The PDK used here is IHP SG13G2 with a modified .lib file: the timing, capacitance and power values were changed, while the .lef, .gds and wire RC files are unchanged. All results below are for the modified .lib, and differ from what the original PDK gives.

<file path="src/rtl/lcd_ctrl_sequencer.sv">
`default_nettype none
// ============================================================================
// Module  : lcd_ctrl_sequencer
// Brief   : HD44780-class command sequencer feeding a byte-level LCD driver,
//           with internal execution-delay timing and cursor tracking.
// Revision: 1.0 - initial release
// ============================================================================
module lcd_ctrl_sequencer #(
  parameter int TICKS_PER_US = 50,
  parameter int MODE         = 1,
  parameter int LINES        = 1,
  parameter int COLS         = 16
) (
  input  logic       clk,
  input  logic       rst,
  input  logic [2:0] cmd_in,
  input  logic       cmd_valid,
  output logic       cmd_rdy,
  input  logic [7:0] data_in,
  output logic       drv_valid,
  input  logic       drv_rdy,
  output logic       drv_rs,
  output logic [7:0] drv_byte,
  output logic       init_done,
  output logic       ctrl_error,
  output logic       cur_line,
  output logic [5:0] cur_col
);

  localparam int c_CNT_W = $clog2(15000 * TICKS_PER_US + 1);
  localparam logic [c_CNT_W-1:0] c_T_PWR   = c_CNT_W'(15000 * TICKS_PER_US);
  localparam logic [c_CNT_W-1:0] c_T_LONG  = c_CNT_W'(1640 * TICKS_PER_US);
  localparam logic [c_CNT_W-1:0] c_T_SHORT = c_CNT_W'(42 * TICKS_PER_US);

  localparam logic [2:0] c_CMD_INIT     = 3'd1;
  localparam logic [2:0] c_CMD_CLEAR    = 3'd2;
  localparam logic [2:0] c_CMD_HOME     = 3'd3;
  localparam logic [2:0] c_CMD_WRITE    = 3'd4;
  localparam logic [2:0] c_CMD_SET_POS  = 3'd5;
  localparam logic [2:0] c_CMD_DISP_OFF = 3'd6;
  localparam logic [2:0] c_CMD_DISP_ON  = 3'd7;

  localparam logic       c_TWO_LINES = (LINES != 0);
  localparam logic [7:0] c_FUNC_SET  = {2'b00, 1'b1, (MODE == 0), c_TWO_LINES, 3'b000};
  localparam logic [7:0] c_B_ENTRY   = 8'h06;
  localparam logic [7:0] c_B_DISP_ON = 8'h0C;
  localparam logic [7:0] c_B_DISP_OF = 8'h08;
  localparam logic [7:0] c_B_CLEAR   = 8'h01;
  localparam logic [7:0] c_B_HOME    = 8'h02;
  localparam logic [5:0] c_COLS      = 6'(COLS);
  localparam logic [5:0] c_LAST_COL  = 6'(COLS - 1);

  typedef enum logic [2:0] {
    S_PWR_WAIT  = 3'd0,
    S_IDLE      = 3'd1,
    S_ISSUE     = 3'd2,
    S_EXEC_WAIT = 3'd3,
    S_NEXT      = 3'd4,
    S_ERR       = 3'd5
  } state_t;

  state_t             r_state;
  logic [c_CNT_W-1:0] r_cnt;
  logic [2:0]         r_op;
  logic [1:0]         r_step;
  logic [6:0]         r_pos;
  logic               r_long;
  logic               r_cmd_rdy;
  logic               r_drv_valid;
  logic               r_drv_rs;
  logic [7:0]         r_drv_byte;
  logic               r_init_done;
  logic               r_ctrl_error;
  logic               r_cur_line;
  logic [5:0]         r_cur_col;

  logic       w_accept;
  logic       w_issue;
  logic       w_reject;
  logic [7:0] w_byte;
  logic       w_rs;
  logic       w_long;
  logic       w_pos_bad;
  logic       w_wrap_line;

  assign w_accept    = (r_state == S_IDLE) && cmd_valid && r_cmd_rdy;
  assign w_pos_bad   = (data_in[5:0] >= c_COLS) || (data_in[6] && !c_TWO_LINES);
  assign w_wrap_line = c_TWO_LINES & ~r_cur_line;

  // Selects the byte to launch next, either from a fresh command or from the
  // running multi-byte sequence.
  always_comb begin
    w_issue  = 1'b0;
    w_reject = 1'b0;
    w_byte   = 8'h00;
    w_rs     = 1'b0;
    w_long   = 1'b0;
    if (w_accept) begin
      case (cmd_in)
        c_CMD_INIT:     begin w_issue = 1'b1; w_byte = c_FUNC_SET; end
        c_CMD_CLEAR:    begin w_issue = r_init_done; w_byte = c_B_CLEAR; w_long = 1'b1; end
        c_CMD_HOME:     begin w_issue = r_init_done; w_byte = c_B_HOME;  w_long = 1'b1; end
        c_CMD_DISP_OFF: begin w_issue = r_init_done; w_byte = c_B_DISP_OF; end
        c_CMD_DISP_ON:  begin w_issue = r_init_done; w_byte = c_B_DISP_ON; end
        c_CMD_WRITE:    begin w_issue = r_init_done; w_byte = data_in; w_rs = 1'b1; end
        c_CMD_SET_POS:  begin
          w_issue = r_init_done && !w_pos_bad;
          w_byte  = {1'b1, data_in[6:0]};
        end
        default: ;
      endcase
      w_reject = (cmd_in != 3'd0) && (cmd_in != c_CMD_INIT) && !w_issue;
    end else if (r_state == S_NEXT) begin
      case (r_op)
        c_CMD_INIT: begin
          case (r_step)
            2'd0:    begin w_issue = 1'b1; w_byte = c_B_ENTRY; end
            2'd1:    begin w_issue = 1'b1; w_byte = c_B_DISP_ON; end
            2'd2:    begin w_issue = 1'b1; w_byte = c_B_CLEAR; w_long = 1'b1; end
            default: ;
          endcase
        end
        c_CMD_WRITE: begin
          w_issue = (r_step == 2'd0) && (r_cur_col == c_LAST_COL);
          w_byte  = {1'b1, w_wrap_line, 6'b000000};
        end
        default: ;
      endcase
    end
  end

  always_ff @(posedge clk) begin
    if (rst) begin
      r_state      <= S_PWR_WAIT;
      r_cnt        <= c_T_PWR - 1'b1;
      r_op         <= 3'd0;
      r_step       <= 2'd0;
      r_pos        <= 7'd0;
      r_long       <= 1'b0;
      r_cmd_rdy    <= 1'b0;
      r_drv_valid  <= 1'b0;
      r_drv_rs     <= 1'b0;
      r_drv_byte   <= 8'h00;
      r_init_done  <= 1'b0;
      r_ctrl_error <= 1'b0;
      r_cur_line   <= 1'b0;
      r_cur_col    <= 6'd0;
    end else begin
      r_ctrl_error <= 1'b0;
      case (r_state)
        S_PWR_WAIT: begin
          if (r_cnt == '0) begin
            r_state   <= S_IDLE;
            r_cmd_rdy <= 1'b1;
          end else begin
            r_cnt <= r_cnt - 1'b1;
          end
        end
        S_IDLE: begin
          if (w_accept) begin
            r_op   <= cmd_in;
            r_step <= 2'd0;
            r_pos  <= data_in[6:0];
            if (cmd_in == c_CMD_INIT) r_init_done <= 1'b0;
            if (w_reject) begin
              r_state      <= S_ERR;
              r_ctrl_error <= 1'b1;
              r_cmd_rdy    <= 1'b0;
            end
          end
        end
        S_ISSUE: begin
          if (drv_rdy) begin
            r_drv_valid <= 1'b0;
            r_cnt       <= (r_long ? c_T_LONG : c_T_SHORT) - 1'b1;
            r_state     <= S_EXEC_WAIT;
          end
        end
        S_EXEC_WAIT: begin
          if (r_cnt == '0) r_state <= S_NEXT;
          else             r_cnt   <= r_cnt - 1'b1;
        end
        S_NEXT: begin
          r_step <= r_step + 2'd1;
          if (!w_issue) begin
            r_state   <= S_IDLE;
            r_cmd_rdy <= 1'b1;
          end
          case (r_op)
            c_CMD_INIT: begin
              if (r_step == 2'd3) begin
                r_init_done <= 1'b1;
                r_cur_line  <= 1'b0;
                r_cur_col   <= 6'd0;
              end
            end
            c_CMD_CLEAR, c_CMD_HOME: begin
              r_cur_line <= 1'b0;
              r_cur_col  <= 6'd0;
            end
            c_CMD_WRITE: begin
              if (r_step == 2'd0) begin
                if (r_cur_col == c_LAST_COL) begin
                  r_cur_col  <= 6'd0;
                  r_cur_line <= w_wrap_line;
                end else begin
                  r_cur_col <= r_cur_col + 6'd1;
                end
              end
            end
            c_CMD_SET_POS: begin
              r_cur_line <= r_pos[6];
              r_cur_col  <= r_pos[5:0];
            end
            default: ;
          endcase
        end
        S_ERR: begin
          r_state   <= S_IDLE;
          r_cmd_rdy <= 1'b1;
        end
        default: begin
          r_state <= S_PWR_WAIT;
          r_cnt   <= c_T_PWR - 1'b1;
        end
      endcase
      // A launched byte overrides the idle/return decision made above.
      if (w_issue) begin
        r_state     <= S_ISSUE;
        r_drv_valid <= 1'b1;
        r_drv_byte  <= w_byte;
        r_drv_rs    <= w_rs;
        r_long      <= w_long;
        r_cmd_rdy   <= 1'b0;
      end
    end
  end

  assign cmd_rdy    = r_cmd_rdy;
  assign drv_valid  = r_drv_valid;
  assign drv_rs     = r_drv_rs;
  assign drv_byte   = r_drv_byte;
  assign init_done  = r_init_done;
  assign ctrl_error = r_ctrl_error;
  assign cur_line   = r_cur_line;
  assign cur_col    = r_cur_col;

endmodule
`default_nettype wire

</file>
<file path="config.mk">
export PLATFORM = ihp-sg13g2
export DESIGN_NAME = lcd_ctrl_sequencer
export DESIGN_NICKNAME = d
export VERILOG_FILES = /design/src/rtl/lcd_ctrl_sequencer.sv
export SDC_FILE = /design/constraint.sdc
export NUM_CORES = 1
export LEC_CHECK = 0
export BUFFER_PORTS_ARGS = -buffer_cell sg13g2_buf_2
export CORE_ASPECT_RATIO = 2
export CORE_MARGIN = 20
export CORE_UTILIZATION = 60
export DETAILED_ROUTE_END_ITERATION = 12
export HOLD_SLACK_MARGIN = 0.05
export LIB_FILES = /design/modified/sg13g2_stdcell_typ_1p20V_25C.lib
export PLACE_DENSITY = 0.82
export SYNTH_ARGS = -nofsm -noshare
export SYNTH_HDL_FRONTEND = slang
export SYNTH_SLANG_ARGS = --single-unit
</file>
<file path="constraint.sdc">
create_clock -name clk -period 2.36 [get_ports clk]
set_clock_uncertainty 0.1 [all_clocks]
set_input_delay 0.472 -clock clk [delete_from_list [all_inputs] [get_ports clk]]
set_output_delay 0.472 -clock clk [all_outputs]
set_load 0.02 [all_outputs]
</file>
<file path="ihp-sg13g2_excerpts/config.mk">
# From ihp-sg13g2/config.mk (excerpt)
# A value set with ?= is a default, which the design's own settings replace.
export DONT_USE_CELLS += \
sg13g2_lgcp_1 \
sg13g2_sighold \
sg13g2_slgcp_1 \
sg13g2_dfrbp_2
export IO_PLACER_V ?= Metal2
export IO_PLACER_H ?= Metal3
export MIN_ROUTING_LAYER    ?= Metal2
export MAX_ROUTING_LAYER    ?= Metal5
</file>
<file path="ihp-sg13g2_excerpts/tech.lef">
# From ihp-sg13g2/lef/sg13g2_tech.lef (excerpt)
LAYER Metal1
  TYPE ROUTING ;
  DIRECTION HORIZONTAL ;
  PITCH 0.42 ;
  WIDTH 0.16 ;
END Metal1
LAYER Metal2
  TYPE ROUTING ;
  DIRECTION VERTICAL ;
  PITCH 0.48 ;
  WIDTH 0.20 ;
END Metal2
LAYER Metal3
  TYPE ROUTING ;
  DIRECTION HORIZONTAL ;
  PITCH 0.42 ;
  WIDTH 0.20 ;
END Metal3
LAYER Metal4
  TYPE ROUTING ;
  DIRECTION VERTICAL ;
  PITCH 0.48 ;
  WIDTH 0.20 ;
END Metal4
LAYER Metal5
  TYPE ROUTING ;
  DIRECTION HORIZONTAL ;
  PITCH 0.42 ;
  WIDTH 0.20 ;
END Metal5
# From ihp-sg13g2/lef/sg13g2_stdcell.lef (excerpt)
SITE CoreSite
  CLASS CORE ;
  SIZE 0.48 BY 3.78 ;
END CoreSite
</file>
<file path="ihp-sg13g2_excerpts/setRC.tcl">
# From ihp-sg13g2/setRC.tcl (excerpt)
# kohm/um and pF/um, for estimates until the routed wires are extracted.
set_layer_rc -layer Metal2 -resistance 2.53519E-03 -capacitance 1.69121E-04
set_layer_rc -layer Metal3 -resistance 1.54329E-03 -capacitance 1.82832E-04
set_layer_rc -layer Metal4 -resistance 6.31424E-04 -capacitance 1.66454E-04
set_layer_rc -layer Metal5 -resistance 6.84051E-04 -capacitance 8.57431E-05
set_wire_rc -signal -resistance 2.07259E-03 -capacitance 1.73072E-04
set_wire_rc -clock -resistance 2.48603E-03 -capacitance 1.44812E-04
</file>
<file path="ihp-sg13g2_excerpts/modified/cells.lib">
/* Modified .lib (not the original IHP SG13G2 values) */
/* An excerpt, not the whole library; the values are the modified ones that the flow read. Cells:
   for some kinds of gate, the type with the most instances after synthesis (run 1). Some cells of
   the worst setup path after layout (run 1) are included. Delay tables are given for some arcs of
   that path, cut to the rows and columns near its slews and loads. Of an arc's conditions, only
   those that set its delay on the path are kept. Further tables are examples, with their first few
   index points only. Everything else is left out. */
/* /design/modified/sg13g2_stdcell_typ_1p20V_25C.lib (modified) */
library (sg13g2_stdcell_typ_1p20V_25C) {
  delay_model : table_lookup;
  capacitive_load_unit (1,pf);
  leakage_power_unit : "1pW";
  time_unit : "1ns";
  voltage_unit : "1V";
  nom_voltage : 1.2;
  power_lut_template (POWER_7x7ds1) {
    variable_1 : input_transition_time;
    variable_2 : total_output_net_capacitance;
  }
  lu_table_template (TIMING_DELAY_7x7ds1) {
    variable_1 : input_net_transition;
    variable_2 : total_output_net_capacitance;
  }
  power_lut_template (passive_POWER_7x1ds1) {
    variable_1 : input_transition_time;
  }
  cell (sg13g2_a21o_1) {
    area : 12.7008;
    pin (X) {
      direction : "output";
      function : "((A1*A2)+B1)";
      timing () {
        related_pin : "B1";
        timing_sense : positive_unate;
        timing_type : combinational;
        when : "(A1 * !A2)";
        cell_fall (TIMING_DELAY_7x7ds1) {
          index_1 ("0.0966, 0.174, 0.3294");
          index_2 ("0.0234, 0.039, 0.0648");
          values ( \
            "0.29443, 0.351368, 0.442773", \
            "0.333879, 0.39112, 0.482799", \
            "0.391919, 0.449607, 0.541546" \
          );
        }
      }
    }
    pin (A1) {
      direction : "input";
      capacitance : 0.00317957;
    }
    pin (A2) {
      direction : "input";
      capacitance : 0.00328459;
    }
    pin (B1) {
      direction : "input";
      capacitance : 0.00307901;
    }
  }
  cell (sg13g2_a21oi_1) {
    area : 9.072;
    cell_leakage_power : 78.9891;
    pin (Y) {
      direction : "output";
      function : "!((A1*A2)+B1)";
      internal_power () {
        related_pin : "B1";
        rise_power (POWER_7x7ds1) {
          index_1 ("0.0186, 0.0966, 0.174");
          index_2 ("0.001, 0.0234, 0.039");
          values ( \
            "0.00359379, 0.00431083, 0.00424468", \
            "0.00349853, 0.00391202, 0.00398898", \
            "0.00374532, 0.00378934, 0.0038847" \
          );
        }
      }
    }
    pin (A1) {
      direction : "input";
      capacitance : 0.00352629;
    }
    pin (A2) {
      direction : "input";
      capacitance : 0.0035679;
    }
    pin (B1) {
      direction : "input";
      capacitance : 0.0033676;
    }
  }
  cell (sg13g2_and2_1) {
    area : 9.072;
    cell_leakage_power : 121.097;
    pin (X) {
      direction : "output";
      function : "(A*B)";
      timing () {
        related_pin : "A";
        timing_sense : positive_unate;
        timing_type : combinational;
        cell_rise (TIMING_DELAY_7x7ds1) {
          index_1 ("0.0186, 0.0966");
          index_2 ("0.001, 0.0234");
          values ( \
            "0.110054, 0.224236", \
            "0.163489, 0.279287" \
          );
        }
      }
    }
    pin (A) {
      direction : "input";
      capacitance : 0.00246628;
    }
    pin (B) {
      direction : "input";
      capacitance : 0.00246004;
    }
  }
  cell (sg13g2_buf_1) {
    area : 7.2576;
    cell_leakage_power : 67.2934;
    pin (X) {
      direction : "output";
      function : "A";
      timing () {
        related_pin : "A";
        timing_sense : positive_unate;
        timing_type : combinational;
        cell_fall (TIMING_DELAY_7x7ds1) {
          index_1 ("0.0186, 0.0966, 0.174");
          index_2 ("0.0234, 0.039");
          values ( \
            "0.101418, 0.134208", \
            "0.133608, 0.16646", \
            "0.153656, 0.186611" \
          );
        }
      }
    }
    pin (A) {
      direction : "input";
      capacitance : 0.00233129;
    }
  }
  cell (sg13g2_dfrbpq_1) {
    area : 48.9888;
    cell_leakage_power : 668.776;
    pin (Q) {
      direction : "output";
      function : "IQ";
      timing () {
        related_pin : "CLK";
        timing_sense : non_unate;
        timing_type : rising_edge;
        cell_fall (TIMING_DELAY_7x7ds1) {
          index_1 ("0.0186, 0.0966");
          index_2 ("0.001, 0.0234, 0.039, 0.0648");
          values ( \
            "0.209828, 0.2844, 0.331474, 0.409168", \
            "0.260976, 0.33572, 0.38298, 0.460633" \
          );
        }
      }
    }
    pin (CLK) {
      direction : "input";
      capacitance : 0.00296356;
      internal_power () {
        rise_power (passive_POWER_7x1ds1) {
          index_1 ("0.0186, 0.0966");
          values ( \
            "0.0142504, 0.013752" \
          );
        }
      }
    }
    pin (D) {
      direction : "input";
      capacitance : 0.00151899;
    }
    pin (RESET_B) {
      direction : "input";
      capacitance : 0.00544273;
    }
    ff (IQ,IQN) {
      clear : "RESET_B'";
      clocked_on : "CLK";
      next_state : "D";
    }
  }
  cell (sg13g2_inv_1) {
    area : 5.4432;
    cell_leakage_power : 38.432;
    pin (Y) {
      direction : "output";
      function : "!(A)";
      timing () {
        related_pin : "A";
        timing_sense : negative_unate;
        timing_type : combinational;
        cell_rise (TIMING_DELAY_7x7ds1) {
          index_1 ("0.0186, 0.0966");
          index_2 ("0.001, 0.0234");
          values ( \
            "0.0271454, 0.112064", \
            "0.0525801, 0.16814" \
          );
        }
      }
    }
    pin (A) {
      direction : "input";
      capacitance : 0.00278143;
    }
  }
  cell (sg13g2_mux2_1) {
    area : 18.144;
    cell_leakage_power : 251.266;
    pin (X) {
      direction : "output";
      function : "(!S*A0)+(S*A1)";
      timing () {
        related_pin : "S";
        timing_sense : negative_unate;
        timing_type : combinational;
        when : "(A0 * !A1)";
        cell_fall (TIMING_DELAY_7x7ds1) {
          index_1 ("0.174, 0.3294");
          index_2 ("0.039, 0.0648");
          values ( \
            "0.475837, 0.569549", \
            "0.524958, 0.618837" \
          );
        }
      }
    }
    pin (A0) {
      direction : "input";
      capacitance : 0.00350349;
    }
    pin (A1) {
      direction : "input";
      capacitance : 0.00363461;
    }
    pin (S) {
      direction : "input";
      capacitance : 0.00636339;
    }
  }
  cell (sg13g2_nand2_1) {
    area : 7.2576;
    cell_leakage_power : 70.6837;
    pin (Y) {
      direction : "output";
      function : "!(A*B)";
    }
    pin (A) {
      direction : "input";
      capacitance : 0.00328996;
    }
    pin (B) {
      direction : "input";
      capacitance : 0.00339506;
    }
  }
  cell (sg13g2_nand3_1) {
    area : 9.072;
    pin (Y) {
      direction : "output";
      function : "!(A*B*C)";
      timing () {
        related_pin : "C";
        timing_sense : negative_unate;
        timing_type : combinational;
        cell_fall (TIMING_DELAY_7x7ds1) {
          index_1 ("0.0186, 0.0966, 0.174");
          index_2 ("0.001, 0.0234");
          values ( \
            "0.0605802, 0.204064", \
            "0.0878665, 0.237189", \
            "0.105882, 0.265194" \
          );
        }
      }
    }
    pin (A) {
      direction : "input";
      capacitance : 0.00328294;
    }
    pin (B) {
      direction : "input";
      capacitance : 0.00343082;
    }
    pin (C) {
      direction : "input";
      capacitance : 0.00339625;
    }
  }
  cell (sg13g2_nor2_1) {
    area : 7.2576;
    cell_leakage_power : 68.8265;
    pin (Y) {
      direction : "output";
      function : "!(A+B)";
      timing () {
        related_pin : "A";
        timing_sense : negative_unate;
        timing_type : combinational;
        cell_rise (TIMING_DELAY_7x7ds1) {
          index_1 ("0.0966, 0.174, 0.3294");
          index_2 ("0.001, 0.0234");
          values ( \
            "0.106289, 0.330545", \
            "0.127118, 0.374538", \
            "0.152612, 0.451922" \
          );
        }
      }
    }
    pin (A) {
      direction : "input";
      capacitance : 0.00352719;
    }
    pin (B) {
      direction : "input";
      capacitance : 0.00338611;
    }
  }
  cell (sg13g2_o21ai_1) {
    area : 9.072;
    cell_leakage_power : 91.1808;
    pin (Y) {
      direction : "output";
      function : "!((A1+A2)*B1)";
      timing () {
        related_pin : "A1";
        timing_sense : negative_unate;
        timing_type : combinational;
        cell_rise (TIMING_DELAY_7x7ds1) {
          index_1 ("0.0966, 0.174");
          index_2 ("0.001, 0.0234");
          values ( \
            "0.119185, 0.32004", \
            "0.142355, 0.354706" \
          );
        }
      }
      internal_power () {
        related_pin : "B1";
        rise_power (POWER_7x7ds1) {
          index_1 ("0.0186, 0.0966");
          index_2 ("0.001, 0.0234");
          values ( \
            "0.00322788, 0.00420673", \
            "0.00293556, 0.00375687" \
          );
        }
      }
    }
    pin (A1) {
      direction : "input";
      capacitance : 0.00333783;
    }
    pin (A2) {
      direction : "input";
      capacitance : 0.00330719;
    }
    pin (B1) {
      direction : "input";
      capacitance : 0.00317753;
    }
  }
  cell (sg13g2_or2_1) {
    area : 9.072;
    cell_leakage_power : 89.6181;
    pin (X) {
      direction : "output";
      function : "(A+B)";
      timing () {
        related_pin : "A";
        timing_sense : positive_unate;
        timing_type : combinational;
        cell_rise (TIMING_DELAY_7x7ds1) {
          index_1 ("0.0186, 0.0966, 0.174");
          index_2 ("0.001, 0.0234, 0.039");
          values ( \
            "0.0597487, 0.129681, 0.17572", \
            "0.0991422, 0.16963, 0.215725", \
            "0.124547, 0.195956, 0.242008" \
          );
        }
      }
    }
    pin (A) {
      direction : "input";
      capacitance : 0.00259219;
    }
    pin (B) {
      direction : "input";
      capacitance : 0.00241198;
    }
  }
  cell (sg13g2_tiehi) {
    area : 7.2576;
    cell_leakage_power : 53.4208;
    pin (L_HI) {
      direction : "output";
      function : "1";
    }
  }
  cell (sg13g2_xnor2_1) {
    area : 14.5152;
    cell_leakage_power : 165.552;
    pin (Y) {
      direction : "output";
      function : "!(A^B)";
      timing () {
        related_pin : "A";
        timing_sense : non_unate;
        timing_type : combinational;
        cell_rise (TIMING_DELAY_7x7ds1) {
          index_1 ("0.0186, 0.0966");
          index_2 ("0.001, 0.0234");
          values ( \
            "0.0772425, 0.264709", \
            "0.116352, 0.310388" \
          );
        }
      }
    }
    pin (A) {
      direction : "input";
      capacitance : 0.00685858;
    }
    pin (B) {
      direction : "input";
      capacitance : 0.00620774;
    }
  }
}
</file>
(results with the modified .lib)
# Cells and area after synthesis (run 1), for the excerpt's cell types
# cell_type count area_um2
set synth_cell_usage {}
lappend synth_cell_usage {dfrbpq_1 56 2743.4}
lappend synth_cell_usage {a21oi_1 48 435.5}
lappend synth_cell_usage {nand2_1 45 326.6}
lappend synth_cell_usage {o21ai_1 41 372.0}
lappend synth_cell_usage {buf_1 33 239.5}
lappend synth_cell_usage {inv_1 29 157.9}
lappend synth_cell_usage {nor2_1 28 203.2}
lappend synth_cell_usage {nand3_1 20 181.4}
lappend synth_cell_usage {and2_1 12 108.9}
lappend synth_cell_usage {a21o_1 10 127.0}
lappend synth_cell_usage {mux2_1 5 90.7}
lappend synth_cell_usage {or2_1 5 45.4}
lappend synth_cell_usage {xnor2_1 1 14.5}
lappend synth_cell_usage {tiehi 1 7.3}
lappend synth_cell_usage {{types not in the excerpt (21)} 126 1503.8}
lappend synth_cell_usage {{all cells} 460 6556.9}

# Slew, load and delay along the final worst setup path (run 1)
# With extracted wires. A load is pins plus wire; the timer also models wire resistance, so a delay can differ from the table's value at that load.
dict set report layout_launch {
  path_kind {register -> register}
  launch_clk_at_ns 0.1648
}
# cell_type arc edges input_wire_delay_ns in_slew_ns output_load_pF arc_delay_ns
set layout_arcs {}
lappend layout_arcs {dfrbpq_1 CLK->Q rise->fall 0.0000 0.0298 0.0382 0.3362}
lappend layout_arcs {nor2_1 A->Y fall->rise 0.0006 0.1663 0.0178 0.3087}
lappend layout_arcs {mux2_1 S->X rise->fall 0.0002 0.2890 0.0420 0.5229}
lappend layout_arcs {a21o_1 B1->X fall->fall 0.0007 0.2304 0.0273 0.3690}
lappend layout_arcs {buf_1 A->X fall->fall 0.0004 0.1545 0.0344 0.1714}
lappend layout_arcs {o21ai_1 A1->Y fall->rise 0.0008 0.1061 0.0080 0.1854}
lappend layout_arcs {nand3_1 C->Y rise->fall 0.0001 0.1481 0.0026 0.1108}
dict set report layout_capture {
  arrival_time_ns 2.1720
  t_required_ns 2.2438
  setup_slack_ns 0.0718
}

(results with the modified .lib)
==> results.json, run 1 <==
{
  "status": "completed",
  "power_mw": 2.36,
  "rsz0062_at_grt": "yes",
  "cellLeakagePower_nw": 200,
  "drt_iter0_markers": 285,
  "worstPathCellList": "nor2_1 -> mux2_1 -> a21o_1 -> buf_1 -> o21ai_1 -> nand3_1",
  "placed_cell_area_mm2": 0.00733,
  "drive_gt1_frac": 0.104,
  "max_stage_delay_ps": 520,
  "cp.arrival_ps": 2170,
  "drv_slew": 0,
  "hp-class": "register to register",
  "clock.fmax_mhz": 437,
  "clock_path_buffers": 2,
  "finalCritPeriodShare": 0.970,
  "first_global_vias": 3439,
  "syn_area_per_cell_um2": 14.3,
  "final-setup-viol-count": 0,
  "cts_root_buf": "buf_8",
  "crit_required_ps": 2240,
  "synthFlopType": "dfrbpq_1",
  "grt_pass1_wl_mm": 22.0,
  "drv_fanout": 0,
  "drc": 0,
  "port_buffers": 34,
  "cts.reportedPaths.clkPinSlew_ps": 30,
  "htreeDepth": 3,
  "ant_nets": 0,
  "synthCells": 460,
  "ys_ff_latch": 56,
  "start_kind": "register",
  "die_height_um": 188,
  "syn2layout_area_growth_pct": 15.5,
  "worstPathBufferInverterCount": 1,
  "hpwl_mm": 11.3,
  "hold_viol_final": 0,
  "viasPerCell": 6.33,
  "fin_area_mm2": 0.00758,
  "die_area_mm2": 0.0214,
  "postCtsHoldBufs": 0,
  "ir_worst_vdd_mv": 5.54,
  "power.density_mw_per_mm2": 311,
  "relSlewSlack": 0.838,
  "synth_area_mm2": 0.00656,
  "route.layer.metal2.wl_mm": 8.03,
  "first_pass_iters": 4,
  "path_max_fanout": 8,
  "worstSetupEndpointType": "register",
  "clock_latency_ps": 170,
  "maxCapViolCount": 0,
  "nWellTaps": 0,
  "wl_mm": 14.0,
  "worstSetupPathType": "register to register",
  "core_mm2": 0.0105,
  "track_usage": 0.0932,
  "std_cell_rows": 38,
  "dieWidth_um": 114,
  "post_drt_wl_per_cell_um": 24.2,
  "crit_family": "compound AO/OA/AOI/OAI gates",
  "worst_path_max_delay_cell": "mux2_1",
  "synth_warnings": 1,
  "place_congestion": 0.538,
  "route.vias.total": 3666,
  "tightest_slew_ps": 406,
  "cts_sinks": 56,
  "overflow": 0,
  "fin_crit_ps": 2290,
  "io_pins": 35,
  "cts_buffers": 9,
  "layout.nets": 596,
  "topRoutingLayerUsed": "Metal5",
  "utilization": 0.718,
  "antenna_found_initial": 0,
  "wl_metal3_mm": 4.31,
  "synth_cell_type_count": 35,
  "synth-seq-area-share": 0.418,
  "grt_max_degree": 9,
  "wl_metal4_mm": 1.61,
  "antenna_cells": 0,
  "cts_tree": "done",
  "initial_core_util": 0.622
}
## metrics by stage
step / hold slack, ps / setup slack, ps / cells / TNS (ps)
3_5_place_dp: 332 / 77.9 / 567 / 0
6_report: 336 / 71.8 / 579 / 0
4_1_cts: 342 / 67.4 / 576 / 0
3_3_place_gp: 314 / 172 / 567 / 0
2_1_floorplan: 295 / 190 / 515 / 0
5_1_grt: 364 / -41.6 / 579 / -56.4
## state kept, by name, indices dropped and copies added (netlist names), 2 cells and up
register / count
r_pos: 7
r_step: 2
r_state: 3
r_op: 3
drv_byte: 8
r_cnt: 20
cur_col: 6
## cell type report
class,instances,area (um^2)
clock buffer,9,212
fill,530,2970
inverter,29,158
multi-input combinational,333,3290
sequential,56,2740
tie,56,406
timing repair buffer,96,769
## report_power, final
group | switching (mW) | internal (mW) | total (mW)
clock | 0.229 | 0.340 | 0.570
sequential | 0.00924 | 1.64 | 1.65
combinational | 0.0865 | 0.0554 | 0.142
total | 0.325 | 2.03 | 2.36
## worst register-to-register path: stages, from the launching register on
cell,delay (ps)
dfrbpq_1,340
nor2_1,310
mux2_1,520
a21o_1,370
buf_1,170
o21ai_1,190
nand3_1,110
## placed cells by master (no fill, tap or decap), types with 7 or more instances in the layout
cell       n
nor2b_1   11
nand2b_1  13
and4_1     8
nand2_1   45
inv_1     29
nor3_1    21
a221oi_1  13
a21oi_1   48
o21ai_1   41
a21o_1    10
tiehi     56
buf_1     56
buf_2     40
nand3_1   20
nor2_1    28
and2_1    12
and3_1    11
a22oi_1    9
dfrbpq_1  56
buf_8      9
nand4_1    7
## synth_stat cells (4+ instances only)
cell	count	area, um^2
nand2b_1	13	118
dfrbpq_1	56	2740
a221oi_1	13	189
a21o_1	10	127
mux2_1	5	90.7
o21ai_1	41	372
and2_1	12	109
nand2_1	45	327
and4_1	9	131
or3_1	4	50.8
nor2_1	28	203
nor2b_1	12	109
nand3b_1	5	63.5
nor3_1	21	191
inv_1	29	158
buf_2	5	45.4
a21oi_1	48	435
nand3_1	20	181
buf_1	33	240
nand4_1	7	76.2
a22oi_1	9	97.6
or2_1	5	45.4
and3_1	11	140
## cells by family (layout without fill, tap and decap cells)
family	Yosys count	count (layout)	share of synthesized area
AND/OR/NAND/NOR	204	204	0.294
AO/OA/AOI/OAI	123	123	0.191
buffers and inverters	70	134	0.0802
flip-flops	56	56	0.418
multiplexers	5	5	0.0138
other	1	56	0.00111
XOR/XNOR	1	1	0.00221
## path summary, 6_finish.rpt
check	start	to	slack (ps)	cells past startpoint
max	r_state[2]$_SDFFE_PP0P_	r_cnt[2]$_SDFFE_PP1P_	70	6
min	r_pos[3]$_SDFFE_PP0P_	r_pos[3]$_SDFFE_PP0P_	340	2
max reg2reg	r_state[2]$_SDFFE_PP0P_	r_cnt[2]$_SDFFE_PP1P_	70	6
min reg2reg	r_pos[3]$_SDFFE_PP0P_	r_pos[3]$_SDFFE_PP0P_	340	2
## metal layers
layer | GRT usage | up-vias
Metal5 | 0 | -
Metal4 | 0.0123 | 8
Metal3 | 0.0991 | 220
Metal2 | 0.282 | 1600
Metal1 | - | 1838
## timing repair
item / 4_1_cts / 5_1_grt
endpoints found under the setup margin: 0 / 11
setup buffers: 0 / 3
resized for setup: 0 / 2
(Power assumes the default switching activity.)
==> inputs of run 2 (changes only) <==
CORE_UTILIZATION = 54   (was 60)
PLACE_DENSITY = 0.78   (was 0.82)
SETUP_SLACK_MARGIN = 0.2   (was default)
clock period = 1.97 ns   (was 2.36 ns; I/O delays follow)
(results with the modified .lib)
==> results.json, run 2 (same netlist as run 1, synthesis figures left out) <==
{
  "wl_metal4_mm": 2.57,
  "crit_family": "simple AND/OR/NAND/NOR gates",
  "port_buffers": 34,
  "cts_tree": "done",
  "drv_slew": 0,
  "crit_required_ps": 1830,
  "worst_slack_ps": 27.5,
  "p_clk_frac": 0.251,
  "worstSetupPathType": "register to register",
  "multiInputGateArea_mm2": 0.00350,
  "post_drt_wl_per_cell_um": 24.7,
  "drv_fanout": 0,
  "wl_metal3_mm": 5.19,
  "tightest_slew_ps": 362,
  "maxCapViolCount": 0,
  "wl_mm": 17.0,
  "switchingPower_mw": 0.448,
  "clock.fmax_mhz": 515,
  "worstSetupEndpointType": "register",
  "cts.reportedPaths.clkPinSlew_ps": 40,
  "ir_worst_vdd_mv": 6.09,
  "finalCritPeriodShare": 0.986,
  "std_cell_rows": 40,
  "die_height_um": 196,
  "cts_buffers": 9,
  "route.layer.metal2.wl_mm": 9.18,
  "grt_pass1_wl_mm": 24.8,
  "layout.nets": 698,
  "cts_sinks": 56,
  "dp.cells": 614,
  "drt_iter0_markers": 352,
  "route.vias.total": 4319,
  "antenna_found_initial": 0,
  "largest_register_ff_count": 20,
  "final_common_cell": "buf_1",
  "fillers": 512,
  "relSlewSlack": 0.856,
  "hold_viol_final": 0,
  "largest-register": "r_cnt",
  "ant_nets": 0,
  "regToRegSetupSlack_ps": 30,
  "seq_power_share": 0.657,
  "core_mm2": 0.0118,
  "seq_area_mm2": 0.00276,
  "nWellTaps": 0,
  "start_kind": "register",
  "layout_common_cells": "buf_1, buf_2, tiehi",
  "power_mw": 3.00,
  "rsz0062_at_grt": "yes",
  "hp-class": "register to register",
  "htreeDepth": 3,
  "status": "completed",
  "final-setup-viol-count": 0,
  "drive_gt1_frac": 0.234,
  "viasPerCell": 6.29,
  "path_common_cell": "buf_8",
  "power.density_mw_per_mm2": 334,
  "max_stage_delay_ps": 430,
  "cellLeakagePower_nw": 209,
  "first_pass_iters": 5,
  "first_global_vias": 3846,
  "worstPathBufferInverterCount": 3,
  "utilization": 0.763,
  "grt_max_degree": 9,
  "io_pins": 35,
  "path_max_fanout": 4,
  "antenna_cells": 0,
  "p_sw_frac": 0.149,
  "pre_cts_slack_ps": -49.5,
  "die_area_mm2": 0.0231,
  "hpwl_mm": 12.0,
  "clock_path_buffers": 2,
  "drc": 0,
  "track_usage": 0.0961,
  "cp.arrival_ps": 1800,
  "cts_root_buf": "buf_8",
  "dieWidth_um": 118,
  "worst_path_max_delay_cell": "and4_2",
  "initial_core_util": 0.558,
  "combPwrFrac": 0.092,
  "place_congestion": 0.515,
  "syn2layout_area_growth_pct": 36.8,
  "clock_latency_ps": 180,
  "overflow": 0,
  "fin_crit_ps": 1940,
  "worstPathCellList": "nor3_2 -> and4_2 -> buf_8 -> buf_8 -> a21oi_2 -> buf_1 -> nor2b_2 -> nor4_2",
  "p_int_mw": 2.55,
  "final-instance-count-excl-fill": 687
}
==> run 2: path summary, 6_finish.rpt <==
| path | startpoint | to | cells after the start |
|---|---|---|---|
| max | r_cnt[6]$_SDFFE_PP0P_ | r_state[0]$_SDFFE_PP0P_ | 8 |
| max reg2reg | r_cnt[6]$_SDFFE_PP0P_ | r_state[0]$_SDFFE_PP0P_ | 8 |
| min | r_cnt[17]$_SDFFE_PP1P_ | r_cnt[17]$_SDFFE_PP1P_ | 2 |
| min reg2reg | r_cnt[17]$_SDFFE_PP1P_ | r_cnt[17]$_SDFFE_PP1P_ | 2 |
==> run 2: worst min-delay path, stage by stage, from the launching register on <==
cell      delay, ps
dfrbpq_1        250
o21ai_1          60
nand3_1          60
==> run 2: cell type report <==
cell class / count / area share
inverter: 29 / 0.0180
sequential: 56 / 0.308
clock buffer: 15 / 0.0285
timing repair buffer: 198 / 0.210
tie: 56 / 0.0453
multi-input combinational: 333 / 0.390
==> run 2: per-layer routing <==
metal   vias to the layer above  share of wire  GRT usage
Metal1                     2051              -          -
Metal2                     1951           0.54      0.286
Metal3                      315           0.31      0.102
Metal4                        2           0.15     0.0225
Metal5                        -        0.00041          0
==> run 2: power by group through the flow <==
stage          sequential (mW)  combinational [mW]  clock, mW
2_1_floorplan             1.98               0.154          0
3_3_place_gp              1.99               0.187          0
3_5_place_dp              1.99               0.189          0
4_1_cts                   1.97               0.221      0.759
5_1_grt                   1.97               0.294      0.805
6_report                  1.97               0.276      0.752
==> run 2: timing repair <==
item / CTS / global route
hold buffers: 0 / 0
pin swaps: 42 / 43
resized for setup: 40 / 57
setup buffers: 30 / 28
endpoints found under the setup margin: 40 / 45
==> run 2: metrics by stage <==
stage,area [um^2],hold WS [ps],setup TNS (ps)
finish,8970,326,0
global route,8970,355,-468
CTS,8470,334,0
detailed placement,7750,321,-49.5
global placement,7750,313,0
floorplan,7060,288,-1250
==> inputs of run 3 (changes only) <==
--- a/constraint.sdc
+++ b/constraint.sdc
@@ -3,3 +3,3 @@
 set_input_delay 0.394 -clock clk [delete_from_list [all_inputs] [get_ports clk]]
 set_output_delay 0.394 -clock clk [all_outputs]
-set_load 0.02 [all_outputs]
+set_load 0.005 [all_outputs]
(results with the modified .lib)
==> results.json, run 3 (same netlist as run 1, synthesis figures left out) <==
{
  "layout.nets": 682,
  "start_kind": "register",
  "worstSetupPathType": "register to register",
  "cts.reportedPaths.clkPinSlew_ps": 30,
  "drt_iter0_markers": 397,
  "cts_sinks": 56,
  "antenna_found_initial": 0,
  "final-setup-viol-count": 0,
  "ant_nets": 0,
  "htreeDepth": 3,
  "initial_core_util": 0.558,
  "largest_register_ff_count": 20,
  "cts_buffers": 9,
  "fin_crit_ps": 1970,
  "utilization": 0.755,
  "drive_gt1_frac": 0.246,
  "port_buffers": 34,
  "power.density_mw_per_mm2": 333,
  "postCtsHoldBufs": 0,
  "hp-class": "register to register",
  "std_cell_rows": 40,
  "worst_slack_ps": 1.84,
  "grt_pass1_wl_mm": 23.9,
  "overflow": 0,
  "finalCritPeriodShare": 0.999,
  "cellLeakagePower_nw": 207,
  "pre_cts_slack_ps": -46.1,
  "path_max_fanout": 4,
  "regToRegSetupSlack_ps": 2,
  "post_drt_wl_per_cell_um": 24.6,
  "nWellTaps": 0,
  "drv_fanout": 0,
  "wl_metal4_mm": 2.43,
  "syn2layout_area_growth_pct": 35.4,
  "grt_max_degree": 9,
  "clock.fmax_mhz": 508,
  "layout_common_cells": "buf_1, buf_2, tiehi",
  "dieWidth_um": 118,
  "maxCapViolCount": 0,
  "final_common_cell": "buf_1",
  "route.vias.total": 4303,
  "wl_mm": 16.5,
  "dp.cells": 611,
  "hpwl_mm": 11.9,
  "hold_viol_final": 0,
  "io_pins": 35,
  "relSlewSlack": 0.862,
  "drc": 0,
  "cts_tree": "done",
  "viasPerCell": 6.40,
  "wl_metal3_mm": 5.10,
  "tightest_slew_ps": 346,
  "ir_worst_vdd_mv": 5.80,
  "crit_required_ps": 1850,
  "cts_root_buf": "buf_8",
  "route.layer.metal2.wl_mm": 8.93,
  "place_congestion": 0.514,
  "final-instance-count-excl-fill": 672,
  "drv_slew": 0,
  "rsz0062_at_grt": "yes",
  "worstSetupEndpointType": "register",
  "antenna_cells": 0,
  "track_usage": 0.0935,
  "cp.arrival_ps": 1850,
  "fillers": 539,
  "status": "completed",
  "largest-register": "r_cnt",
  "clock_path_buffers": 2,
  "first_global_vias": 3643,
  "first_pass_iters": 4,
  "finalSetupTns_ps": 0,
  "core_mm2": 0.0118,
  "die_area_mm2": 0.0231,
  "clock_latency_ps": 170,
  "die_height_um": 196
}
==> run 3: cell types whose count changed in the layout (fill, tap and decap cells not counted), sizes merged <==
cell / before / now
buf: 213 / 198
==> run 3: worst paths after layout <==
check	end	from	depth (start not counted)
setup / recovery	r_long$_SDFFE_PP0P_	cur_col[3]$_SDFFE_PP0P_	8
hold / removal	r_pos[1]$_SDFFE_PP0P_	r_pos[1]$_SDFFE_PP0P_	2
setup reg to reg	r_long$_SDFFE_PP0P_	cur_col[3]$_SDFFE_PP0P_	8
hold reg to reg	r_pos[1]$_SDFFE_PP0P_	r_pos[1]$_SDFFE_PP0P_	2
==> run 3: critical path: stages (launching register included) <==
cell and delay (ps):
dfrbpq_1 250, and4_1 330, and3_1 270, a22oi_1 120, buf_2 130, buf_8 80
buf_8 70, a221oi_1 270, nor3_1 150
==> run 3: what timing repair did <==
item,4_1_cts,5_1_grt
cloned,0,0
setup buffers,27,18
pin swaps,39,38
setup endpoints to repair,49,51
hold endpoints to repair,0,0
gates resized for setup,48,65
==> run 3: routing by layer <==
metal	global-route usage	share of wire
Metal4	0.0171	0.15
Metal3	0.0995	0.31
Metal5	0	0.0018
Metal2	0.283	0.54
==> run 3: through the flow <==
step | area [um^2] | power, mW | hold slack [ps]
floorplan | 7060 | 2.14 | 288
global placement | 7710 | 2.17 | 311
detailed placement | 7710 | 2.17 | 327
CTS | 8440 | 2.95 | 338
global route | 8880 | 3.02 | 354
finish | 8880 | 2.96 | 340
==> run 3: layout make-up <==
| cell class | count | area [um^2] | share of cell area |
|---|---|---|---|
| Clock buffer | 16 | 263 | 0.0296 |
| Timing Repair Buffer | 182 | 1750 | 0.197 |
| Multi-Input combinational cell | 333 | 3540 | 0.399 |
| Sequential cell | 56 | 2760 | 0.310 |
| Tie cell | 56 | 406 | 0.0458 |
| Inverter | 29 | 163 | 0.0184 |
==> run 3: power by group <==
| group | internal, mW | switching [mW] | total [mW] |
|---|---|---|---|
| registers | 1.96 | 0.00642 | 1.97 |
| logic | 0.102 | 0.128 | 0.229 |
| clock network | 0.457 | 0.305 | 0.762 |
| total | 2.52 | 0.440 | 2.96 |
